==> src/rtl/circle_pkg.sv <==
// rtl/circle_pkg.sv - shared state type and constants for the circle drawing block
//
// Purpose: state encoding for circle_ctrl plus octant count and screen
// geometry constants shared with the surrounding datapath.
// Ports: none (package).
package circle_pkg;

  typedef enum logic [2:0] {
    IDLE,
    CLEAR,
    LOAD,
    CHECK,
    PLOT,
    UPDATE,
    DONE
  } circ_state_t;

  localparam int N_OCTANTS = 8;
  localparam int SCREEN_W  = 160;
  localparam int SCREEN_H  = 120;

endpackage

==> src/rtl/circle_ctrl.sv <==
// rtl/circle_ctrl.sv - control FSM sequencing fillscreen and the octant Bresenham loop
//
// Purpose: on start, optionally clears the screen, loads the offset/crit
// registers, then loops CHECK -> 8x PLOT -> UPDATE until offset_y > offset_x,
// and holds done until start is released. Generates no pixels itself.
// Ports:
//   clk, resetn               clock, asynchronous active-low reset
//   start / done              level handshake with the top level
//   fill_start / fill_done    fillscreen request / completion
//   draw_circle, octant_sel   circle path select and octant index (PLOT)
//   load_x, load_y, load_crit datapath initialisation strobes (LOAD)
//   inc_y, dec_x, calc_crit   datapath step strobes (UPDATE)
//   offset_x, offset_y, crit  signed feedback from the datapath
module circle_ctrl
  import circle_pkg::*;
#(
  parameter int OFFSET_X_DW = 9,
  parameter int OFFSET_Y_DW = 8,
  parameter int CRIT_DW     = 9,
  parameter bit CLEAR_EN    = 1'b1
) (
  input  logic                   clk,
  input  logic                   resetn,
  input  logic                   start,
  output logic                   done,
  output logic                   fill_start,
  input  logic                   fill_done,
  output logic                   draw_circle,
  output logic [2:0]             octant_sel,
  output logic                   load_x,
  output logic                   load_y,
  output logic                   load_crit,
  output logic                   inc_y,
  output logic                   dec_x,
  output logic                   calc_crit,
  input  logic [OFFSET_X_DW-1:0] offset_x,
  input  logic [OFFSET_Y_DW-1:0] offset_y,
  input  logic [CRIT_DW-1:0]     crit
);

  localparam int CMP_DW = (OFFSET_X_DW > OFFSET_Y_DW) ? OFFSET_X_DW : OFFSET_Y_DW;
  localparam logic [2:0] LAST_OCT = 3'(N_OCTANTS - 1);

  circ_state_t state;
  logic [2:0]  oct_cnt;

  // Both offsets are sign-extended to a common width before comparing, since
  // offset_x goes negative (-1) when radius is 0.
  logic signed [CMP_DW-1:0] x_ext;
  logic signed [CMP_DW-1:0] y_ext;
  logic                     y_le_x;
  logic                     crit_pos;

  assign x_ext    = CMP_DW'($signed(offset_x));
  assign y_ext    = CMP_DW'($signed(offset_y));
  assign y_le_x   = (y_ext <= x_ext);
  assign crit_pos = !crit[CRIT_DW-1] && (crit != '0);

  always_ff @(posedge clk or negedge resetn) begin
    if (!resetn) begin
      state   <= IDLE;
      oct_cnt <= '0;
    end else begin
      case (state)
        IDLE: begin
          if (start) state <= CLEAR_EN ? CLEAR : LOAD;
        end
        CLEAR: begin
          if (fill_done) state <= LOAD;
        end
        LOAD: begin
          state <= CHECK;
        end
        CHECK: begin
          oct_cnt <= '0;
          state   <= y_le_x ? PLOT : DONE;
        end
        PLOT: begin
          // oct_cnt wraps back to 0 on the last octant by natural overflow
          oct_cnt <= oct_cnt + 3'd1;
          if (oct_cnt == LAST_OCT) state <= UPDATE;
        end
        UPDATE: begin
          state <= CHECK;
        end
        DONE: begin
          // stay here while start is held so a held request cannot re-trigger
          if (!start) state <= IDLE;
        end
        default: begin
          state   <= IDLE;
          oct_cnt <= '0;
        end
      endcase
    end
  end

  // Moore decode; dec_x is the only output that also looks at an input.
  always_comb begin
    done        = 1'b0;
    fill_start  = 1'b0;
    draw_circle = 1'b0;
    octant_sel  = 3'd0;
    load_x      = 1'b0;
    load_y      = 1'b0;
    load_crit   = 1'b0;
    inc_y       = 1'b0;
    dec_x       = 1'b0;
    calc_crit   = 1'b0;
    case (state)
      CLEAR: fill_start = 1'b1;
      LOAD: begin
        load_x    = 1'b1;
        load_y    = 1'b1;
        load_crit = 1'b1;
      end
      PLOT: begin
        draw_circle = 1'b1;
        octant_sel  = oct_cnt;
      end
      UPDATE: begin
        inc_y     = 1'b1;
        calc_crit = 1'b1;
        dec_x     = crit_pos;
      end
      DONE:    done = 1'b1;
      default: ;
    endcase
  end

endmodule
==> config.mk <==
export PLATFORM = ihp-sg13g2
export DESIGN_NAME = circle_ctrl
export DESIGN_NICKNAME = d
export VERILOG_FILES = /design/src/rtl/circle_pkg.sv /design/src/rtl/circle_ctrl.sv
export SDC_FILE = /design/constraint.sdc
export NUM_CORES = 1
export LEC_CHECK = 0
export BUFFER_PORTS_ARGS = -buffer_cell sg13g2_buf_1
export CORE_AREA = 18 18 81 84
export DETAILED_ROUTE_END_ITERATION = 7
export DIE_AREA = 0 0 99 102
export SETUP_SLACK_MARGIN = 0.02
export SKIP_CTS_REPAIR_TIMING = 1
export SYNTH_ARGS = -nofsm -noshare
export SYNTH_HDL_FRONTEND = slang
export SYNTH_SLANG_ARGS = --single-unit
==> constraint.sdc <==
create_clock -name clk -period 1.09 [get_ports clk]
set_input_delay 0.0545 -clock clk [delete_from_list [all_inputs] [get_ports clk]]
set_output_delay 0.0545 -clock clk [all_outputs]
set_load 0.01 [all_outputs]
# ---- Yosys cells after proc, flatten, opt, wreduce, memory -nomap -nowiden
# Index checks and enable logic that the tools add are counted.
dict set report op_classes {
  n_mul 0
  add_sub_neg 1
  order_cmp 1
  n_eq_ne 11
  bitwise 0
  muxes 14
  shift 0
  n_div 0
  reduce_logical 7
}
# cell n
set op_table {}
lappend op_table {{3-bit one-hot mux with 6 select lines} 1}
lappend op_table {{3-bit 2-to-1 mux} 5}
lappend op_table {{3-bit == test (second input constant)} 4}
lappend op_table {{8-bit by 9-bit less-or-equal comparator with 1-bit output} 1}
lappend op_table {{9-bit nonzero test} 1}
lappend op_table {{2-bit != test (second input constant)} 4}
lappend op_table {{3-bit by 2-bit == test with 1-bit output (second input constant)} 2}
lappend op_table {{1-bit 2-to-1 mux} 6}
lappend op_table {{3-bit one-hot mux with 2 select lines} 1}
lappend op_table {{5-bit OR reduction} 1}
lappend op_table {{4-bit AND reduction} 1}
lappend op_table {{3-bit by 1-bit adder with 3-bit output (second input constant)} 1}
lappend op_table {{3-bit by 1-bit == test with 1-bit output (second input constant)} 1}
lappend op_table {{3-bit zero test} 1}
lappend op_table {{2-bit 2-to-1 mux} 1}
lappend op_table {{2-bit OR reduction} 1}
lappend op_table {{1-bit logical AND} 1}
lappend op_table {{1-bit zero test} 1}
dict set report totals {
  register_bits 6
  rom_bits 0
  latchBits 0
  inputBits 30
  mem_count 0
  mem_bits_rw 0
  out_inout_bits 12
  elab_cells 36
}

# ---- Depth between registers and ports, before layout
# Gate-level depths: netlist of the first run.
dict set report depth {
  ltp_word 3
  depth_mapped 6
  mapped_depth_nobuf 5
}

# ---- Least setup slack after synthesis of the first run
# OpenSTA, ideal clock, no wires.
dict set report synth_path {
  kind {register -> register}
  from {reg state[2]}
  to {reg state[0]}
  synth_period_minus_slack_ns 0.810
  path_slack_ns 0.280
  path_stages_with_launch 6
  arrival_time_ns 0.672
  setup_ns 0.138
  t_required_ns 0.952
  path_cell_list {dfrbpq_1 > buf_2 > nand3_1 > nor3_2 > o21ai_1 > a221oi_1}
}
dict set report synth_via {
  elab_chain_len 3
  word_cells_on_any_way 14
}
# item line_no
set synth_rtl {}
lappend synth_rtl {{start, declared} circle_ctrl.sv:44} ;# circ_state_t state;
lappend synth_rtl {{start signal, assigned} circle_ctrl.sv:66} ;# if (start) state <= CLEAR_EN ? CLEAR : LOAD;
lappend synth_rtl {{start signal, assigned} circle_ctrl.sv:76} ;# state <= y_le_x ? PLOT : DONE;
lappend synth_rtl {{3-bit == test (tied with other cells)} circle_ctrl.sv:64} ;# case (state)
lappend synth_rtl {{2-bit OR reduction (no line) / 2-bit != test (equally long branches)} --}
lappend synth_rtl {{3-bit one-hot mux with 6 select lines / 4-bit AND reduction (equally long branches)} --}
# Several ways; a longest one is shown, not always the timed one.
# A chain may end at the register's enable or synchronous reset.

# ---- Worst setup path after layout of the first run
dict set report layout_path {
  from {reg state[0]}
  to {out dec_x}
}
dict set report layout_via {
  elab_chain_len 2
}
# item line_no
set layout_rtl {}
lappend layout_rtl {{3-bit == test} circle_ctrl.sv:110} ;# case (state)
lappend layout_rtl {{1-bit 2-to-1 mux} circle_ctrl.sv:110}
lappend layout_rtl {{end, declared} circle_ctrl.sv:34} ;# output logic dec_x,
# No other way between the ends.

==> results of run 1 <==
==> cell usage after synthesis, drive strengths merged <==
master	n	area share [%]
inv	7	3.3
nor4	4	4.7
or2	1	0.78
and4	1	1.3
nand3	2	1.6
a21o	2	2.2
xnor2	3	3.8
nand2	5	3.1
o21ai	13	10
nor2b	7	5.8
and3	1	1.1
nand4	1	0.94
and2	6	4.7
nor2	4	2.5
a21oi	6	4.7
xor2	1	1.3
a221oi	2	2.5
nand2b	10	7.8
nor3	5	4.5
a22oi	2	1.9
dfrbpq	6	25
nand3b	2	2.2
buf	6	3.9
==> power groups by stage <==
stage	Sequential (mW)	Combinational, mW	Clock, mW
floorplan	0.447	0.382	0
global placement	0.469	0.506	0
detailed placement	0.473	0.519	0
CTS	0.469	0.522	0.111
global route	0.482	0.609	0.122
finish	0.473	0.537	0.106
==> sequential cells by signal, summed over array words and instances, names as in the netlist <==
name / count
oct_cnt: 3
state: 3
==> area by class of cell <==
type,instances,area [µm²]
Sequential cell,6,294
Inverter,7,38.1
Clock buffer,3,27.2
Multi-Input combinational cell,78,786
Fill cell,288,2520
Timing Repair Buffer,48,348
==> worst max-delay path: stages (launching register included) <==
cell and delay [ns]:
dfrbpq_1 0.25, nor2b_2 0.16, and2_1 0.13, nand2b_1 0.07, a21oi_1 0.07, buf_1 0.10
==> stage by stage <==
step,hold WS (ns),power [mW],instances
after detailed placement,0.309,0.992,137
after CTS,0.174,1.10,140
final,0.173,1.12,142
after global routing,0.176,1.21,142
after floorplan,0.152,0.828,97
after global placement,0.300,0.974,137
==> cell families (layout without fill, tap and decap cells) <==
family          after synthesis  in the layout
buf+inv                      13             58
xor+xnor                      4              4
flops                         6              6
simple gates                 49             49
compound gates               25             25
==> final timing paths <==
kind,endpoint,start,slack [ns],depth (start not counted)
max,dec_x,state[0]$_DFFE_PN0P_,0.11,5
min,state[0]$_DFFE_PN0P_,fill_done,0.17,3
max reg2reg,state[1]$_DFFE_PN0P_,state[0]$_DFFE_PN0P_,0.15,6
min reg2reg,oct_cnt[1]$_DFFE_PN0N_,oct_cnt[1]$_DFFE_PN0N_,0.31,1
max in group asynchronous,state[1]$_DFFE_PN0P_,resetn,0.85,1
min in group asynchronous,oct_cnt[2]$_DFFE_PN0N_,resetn,0.22,1
==> per-layer routing <==
layer / up-vias / part of all wire [%] / wire length, µm / global-route usage (%)
Metal3: 20 / 43 / 1280 / 6.32
Metal2: 316 / 53 / 1570 / 10.4
Metal1: 429 / - / - / -
Metal5: - / 0 / 0 / 0
Metal4: 0 / 4.6 / 136 / 0.282
==> run_results.csv, run 1 <==
group,metric,value,unit
setup_path,worstPathRequired,1.04,ns
place,finalWeightedCongestion,0.547,
grt,grt.total_usage,4.15,%
clock_tree,cts_buffer_depth,2,
sta,setup_viol,0,
sta,skew,0.00101,ns
synth,synth-seq-cells,6,
final_layout,area_delta_synth_final,28.8,%
synth,synth-seq-area-share,25.4,%
synth,muxShareOfSynthArea,0,%
floorplan,fp.dieW,99,µm
grt,overflow,0,
sta,fin_crit,0.977,ns
power,clockPowerShare,9.5,%
route,dr.first_iter.drc_count,46,
clock_tree,cts_sinks,6,
floorplan,initial_core_util,28.9,%
clock_tree,cts_tree,"done",
status,status,"complete, no violations",
final_layout,num_antenna_cells,0,
place,preCtsSetupSlack,0.171,ns
power,p_int,0.707,mW
place,port_buffers,41,
power,switching_share,36.7,%
sta,setup_tns,0,ns
sta,period_share,89.6,%
sta,timing.slew.headroom,92.8,%
sta,tightestPinTransition,0.180,ns
floorplan,dieArea,10100,µm²
floorplan,die_y,102,µm
synth,synthXorXnorAreaFrac,5.01,%
final_layout,drive_gt1_share,5.63,%
clock_tree,cts_buffers,3,
final_layout,layout_common_cells,"48 x buf_1, 13 x o21ai_1, 10 x nand2b_1, 7 x inv_1",
final_layout,post-route-util,37.2,%
clock_tree,cts.clk_slew.worst_paths,0.04,ns
clock_tree,clock_latency,0.15,ns
route,via_per_inst,5.39,
grt,grt_first_pass_wirelength,4.67,mm
sta,finalHoldViolations,0,
synth,syn_inst,97,
sta,grt_setup_unrepaired,"false",
route,drc_errors,0,
power,power.leakage,158,nW
sta,finalWorstSetupSlack,0.113,ns
job,cap_violations,0,
power,combinationalPowerShare,48.1,%
power,p_sw,0.410,mW
synth,synth_comb_area_leader,"simple AND/OR/NAND/NOR gates",
clock_tree,clockRootBuffer,"buf_2",
setup_path,crit_path_end_kind,"output pin",
synth,yosysUniqueCellTypes,27,
route,antenna_left,0,
place,hpwl,2.62,mm
synth,synth_area,1160,µm²
floorplan,ios,42,
synth,yosys.area_share.simple,41.0,%
sta,slew_viol_final,0,
place,placed_area,1450,µm²
final_layout,final_cell_area,1490,µm²
floorplan,tap_cells,0,
route,wl,2.99,mm
min_path,hp-class,"primary input to flip-flop",
sta,drv_fanout,0,
power,power_density,748,nW/µm²
final_layout,final_common_cell,"buf_1",
synth,syn-num-nets,127,
floorplan,num_rows,17,
route,vias,765,
synth,synth-compound-area-share,21.4,%
synth,post_synth.cell_area_avg,12.0,µm²
route,wl_per_cell,21.0,µm
grt,grt_pass1_vias,786,
final_layout,fin_nets,174,
sta,max_freq,1020,MHz
setup_path,worstSetupPathType,"flip-flop to output pin",
grt,grt_max_degree,9,
route,dr.pass1.iters,4,
synth,yosys_warnings,1,
floorplan,core_area,4010,µm²
grt,antenna_found_initial,0,
setup_path,crit_arrival,0.92,ns
power,p_seq_share,42.4,%
clock_tree,ctsHtreeMaxLevel,1,
setup_path,path_max_fanout,8,
power,ir_drop,3.53,mV
setup_path,critPathLaunchType,"flip-flop",
Note: power is estimated with default switching activity, not from simulation.
==> run 2: changes to the inputs <==
CELL_PAD_IN_SITES_DETAIL_PLACEMENT = 1   (was default)
CELL_PAD_IN_SITES_GLOBAL_PLACEMENT = 2   (was default)
CORE_AREA = default   (was 18 18 81 84)
CORE_MARGIN = 18   (was default)
CORE_UTILIZATION = 24   (was default)
DIE_AREA = default   (was 0 0 99 102)
GPL_TIMING_DRIVEN = 0   (was default)
PLACE_DENSITY_LB_ADDON = 0.1   (was default)
SETUP_SLACK_MARGIN = default   (was 0.02)
==> run_results.csv, run 2 (synthesized netlist as in run 1, its figures left out) <==
group,metric,value,unit
final_layout,num_antenna_cells,0,
route,drc_errors,0,
place,finalWeightedCongestion,0.477,
final_layout,reg.largest.list,"oct_cnt (3), state (3)",
floorplan,die_y,106,µm
grt,grt_first_pass_wirelength,5.11,mm
min_path,holdCritStartpoint,"start",
setup_path,r2r_start,"state[2]$_DFFE_PN0P_",
sta,drv_fanout,0,
clock_tree,cts.clk_slew.worst_paths,0.04,ns
sta,fin_crit,0.973,ns
setup_path,worstPathRequired,1.11,ns
route,via_per_inst,5.24,
place,placed_area,1480,µm²
clock_tree,cts_sinks,6,
job,cap_violations,0,
floorplan,dieArea,11100,µm²
sta,max_freq,1030,MHz
sta,period_share,89.2,%
setup_path,worst_path_max_delay_cell,"dfrbpq_1",
grt,overflow,0,
route,wl_per_cell,21.4,µm
setup_path,cp_top_family,"buffers and inverters",
setup_path,crit_arrival,0.99,ns
place,hpwl,2.78,mm
setup_path,critical-path-max-stage-delay,0.17,ns
setup_path,path_max_fanout,8,
sta,whs,0.171,ns
clock_tree,cts_tree,"done",
route,dr.first_iter.drc_count,35,
final_layout,drive_gt1_share,10.3,%
floorplan,fp.dieW,106,µm
sta,finalWorstSetupSlack,0.117,ns
route,antenna_left,0,
route,dr.pass1.iters,4,
setup_path,crit_path_end_kind,"flip-flop",
clock_tree,clock_latency,0.15,ns
final_layout,final_common_cell,"buf_1",
power,power_density,752,nW/µm²
sta,setup_viol,0,
sta,skew,0.00101,ns
final_layout,layout_common_cells,"49 x buf_1, 13 x o21ai_1, 10 x nand2b_1, 7 x inv_1",
clock_tree,cts_buffers,3,
setup_path,worstSetupPathType,"flip-flop to flip-flop",
floorplan,ios,42,
power,power.leakage,187,nW
place,dp.cells,141,
min_path,hp-class,"primary input to flip-flop",
final_layout,fin_nets,178,
sta,finalHoldViolations,0,
route,vias,765,
setup_path,crit_top_cell,"buf_1",
clock_tree,clockRootBuffer,"buf_2",
status,status,"complete, no violations",
final_layout,area_delta_synth_final,34.4,%
place,preCtsSetupSlack,-0.00577,ns
setup_path,crit_chain,"buf_2 -> buf_8 -> nand3_1 -> buf_1 -> buf_1 -> nor3_1 -> a21oi_1 -> o21ai_1",
floorplan,num_rows,18,
floorplan,core_area,4700,µm²
setup_path,r2r_slack,0.12,ns
clock_tree,cts_buffer_depth,2,
sta,tightestPinTransition,0.181,ns
grt,grt_pass1_vias,844,
final_layout,stdcell_count,146,
min_path,holdPathEnd,"state[2]$_DFFE_PN0P_",
power,ir_drop,3.84,mV
sta,grt_setup_unrepaired,"false",
route,wl,3.13,mm
sta,slew_viol_final,0,
final_layout,final_cell_area,1560,µm²
floorplan,tap_cells,0,
grt,grt_max_degree,9,
floorplan,initial_core_util,24.7,%
setup_path,r2r-end,"oct_cnt[2]$_DFFE_PN0N_",
min_path,hold_depth,3,
setup_path,critPathLaunchType,"flip-flop",
place,port_buffers,41,
clock_tree,ctsHtreeMaxLevel,1,
setup_path,rr_worst_depth,8,
setup_path,worstPathBufferInverterCount,4,
grt,grt.total_usage,4.13,%
setup_path,crit_start,"state[2]$_DFFE_PN0P_",
sta,timing.slew.headroom,92.8,%
grt,antenna_found_initial,0,
-- run 2: where the power goes --
group          switching, mW  internal (mW)  total [mW]
clock network         0.0514         0.0540       0.106
logic                  0.319          0.279       0.598
registers             0.0539          0.414       0.468
total                  0.424          0.748        1.17
-- run 2: area by class of cell --
class	instances	area [µm²]
sequential	6	296
multi-input combinational	78	800
buffer	6	45.4
timing repair buffer	46	352
fill	380	3140
clock buffer	3	27.2
inverter	7	38.1
-- run 2: per-layer routing --
layer / wire length, µm / GRT usage, % / vias to the layer above / part of all wire [%]
Metal5: 0 / 0 / - / 0
Metal2: 1660 / 10.5 / 329 / 53
Metal4: 0 / 0 / 0 / 0
Metal3: 1470 / 6.48 / 0 / 47
Metal1: - / - / 436 / -
-- run 2: per-stage QoR --
stage	setup TNS [ns]	total power, mW	util [%]
after detailed placement	-0.0102	1.03	31.4
after global placement	0	1.01	31.0
after CTS	-0.0782	1.14	32.0
final	0	1.17	33.1
after global routing	0	1.28	33.1
after floorplan	0	0.828	-
-- run 2: worst max-delay path by stage --
| stage | end | slack [ns] | cells after the start |
|---|---|---|---|
| 6_report | oct_cnt[2]$_DFFE_PN0N_ | 0.12 | 8 |
| 5_1_grt | state[1]$_DFFE_PN0P_ | 0.01 | 7 |
| 4_1_cts | octant_sel[0] | -0.04 | 7 |
| 3_5_place_dp | state[0]$_DFFE_PN0P_ | -0.006 | 6 |
| 3_3_place_gp | state[1]$_DFFE_PN0P_ | 0.11 | 6 |
| 2_1_floorplan | state[0]$_DFFE_PN0P_ | 0.28 | 5 |
-- run 2: tightest hold or removal path, stage by stage --
cell and delay, ns:
buf_1 0.09, o21ai_1 0.10, o21ai_1 0.04
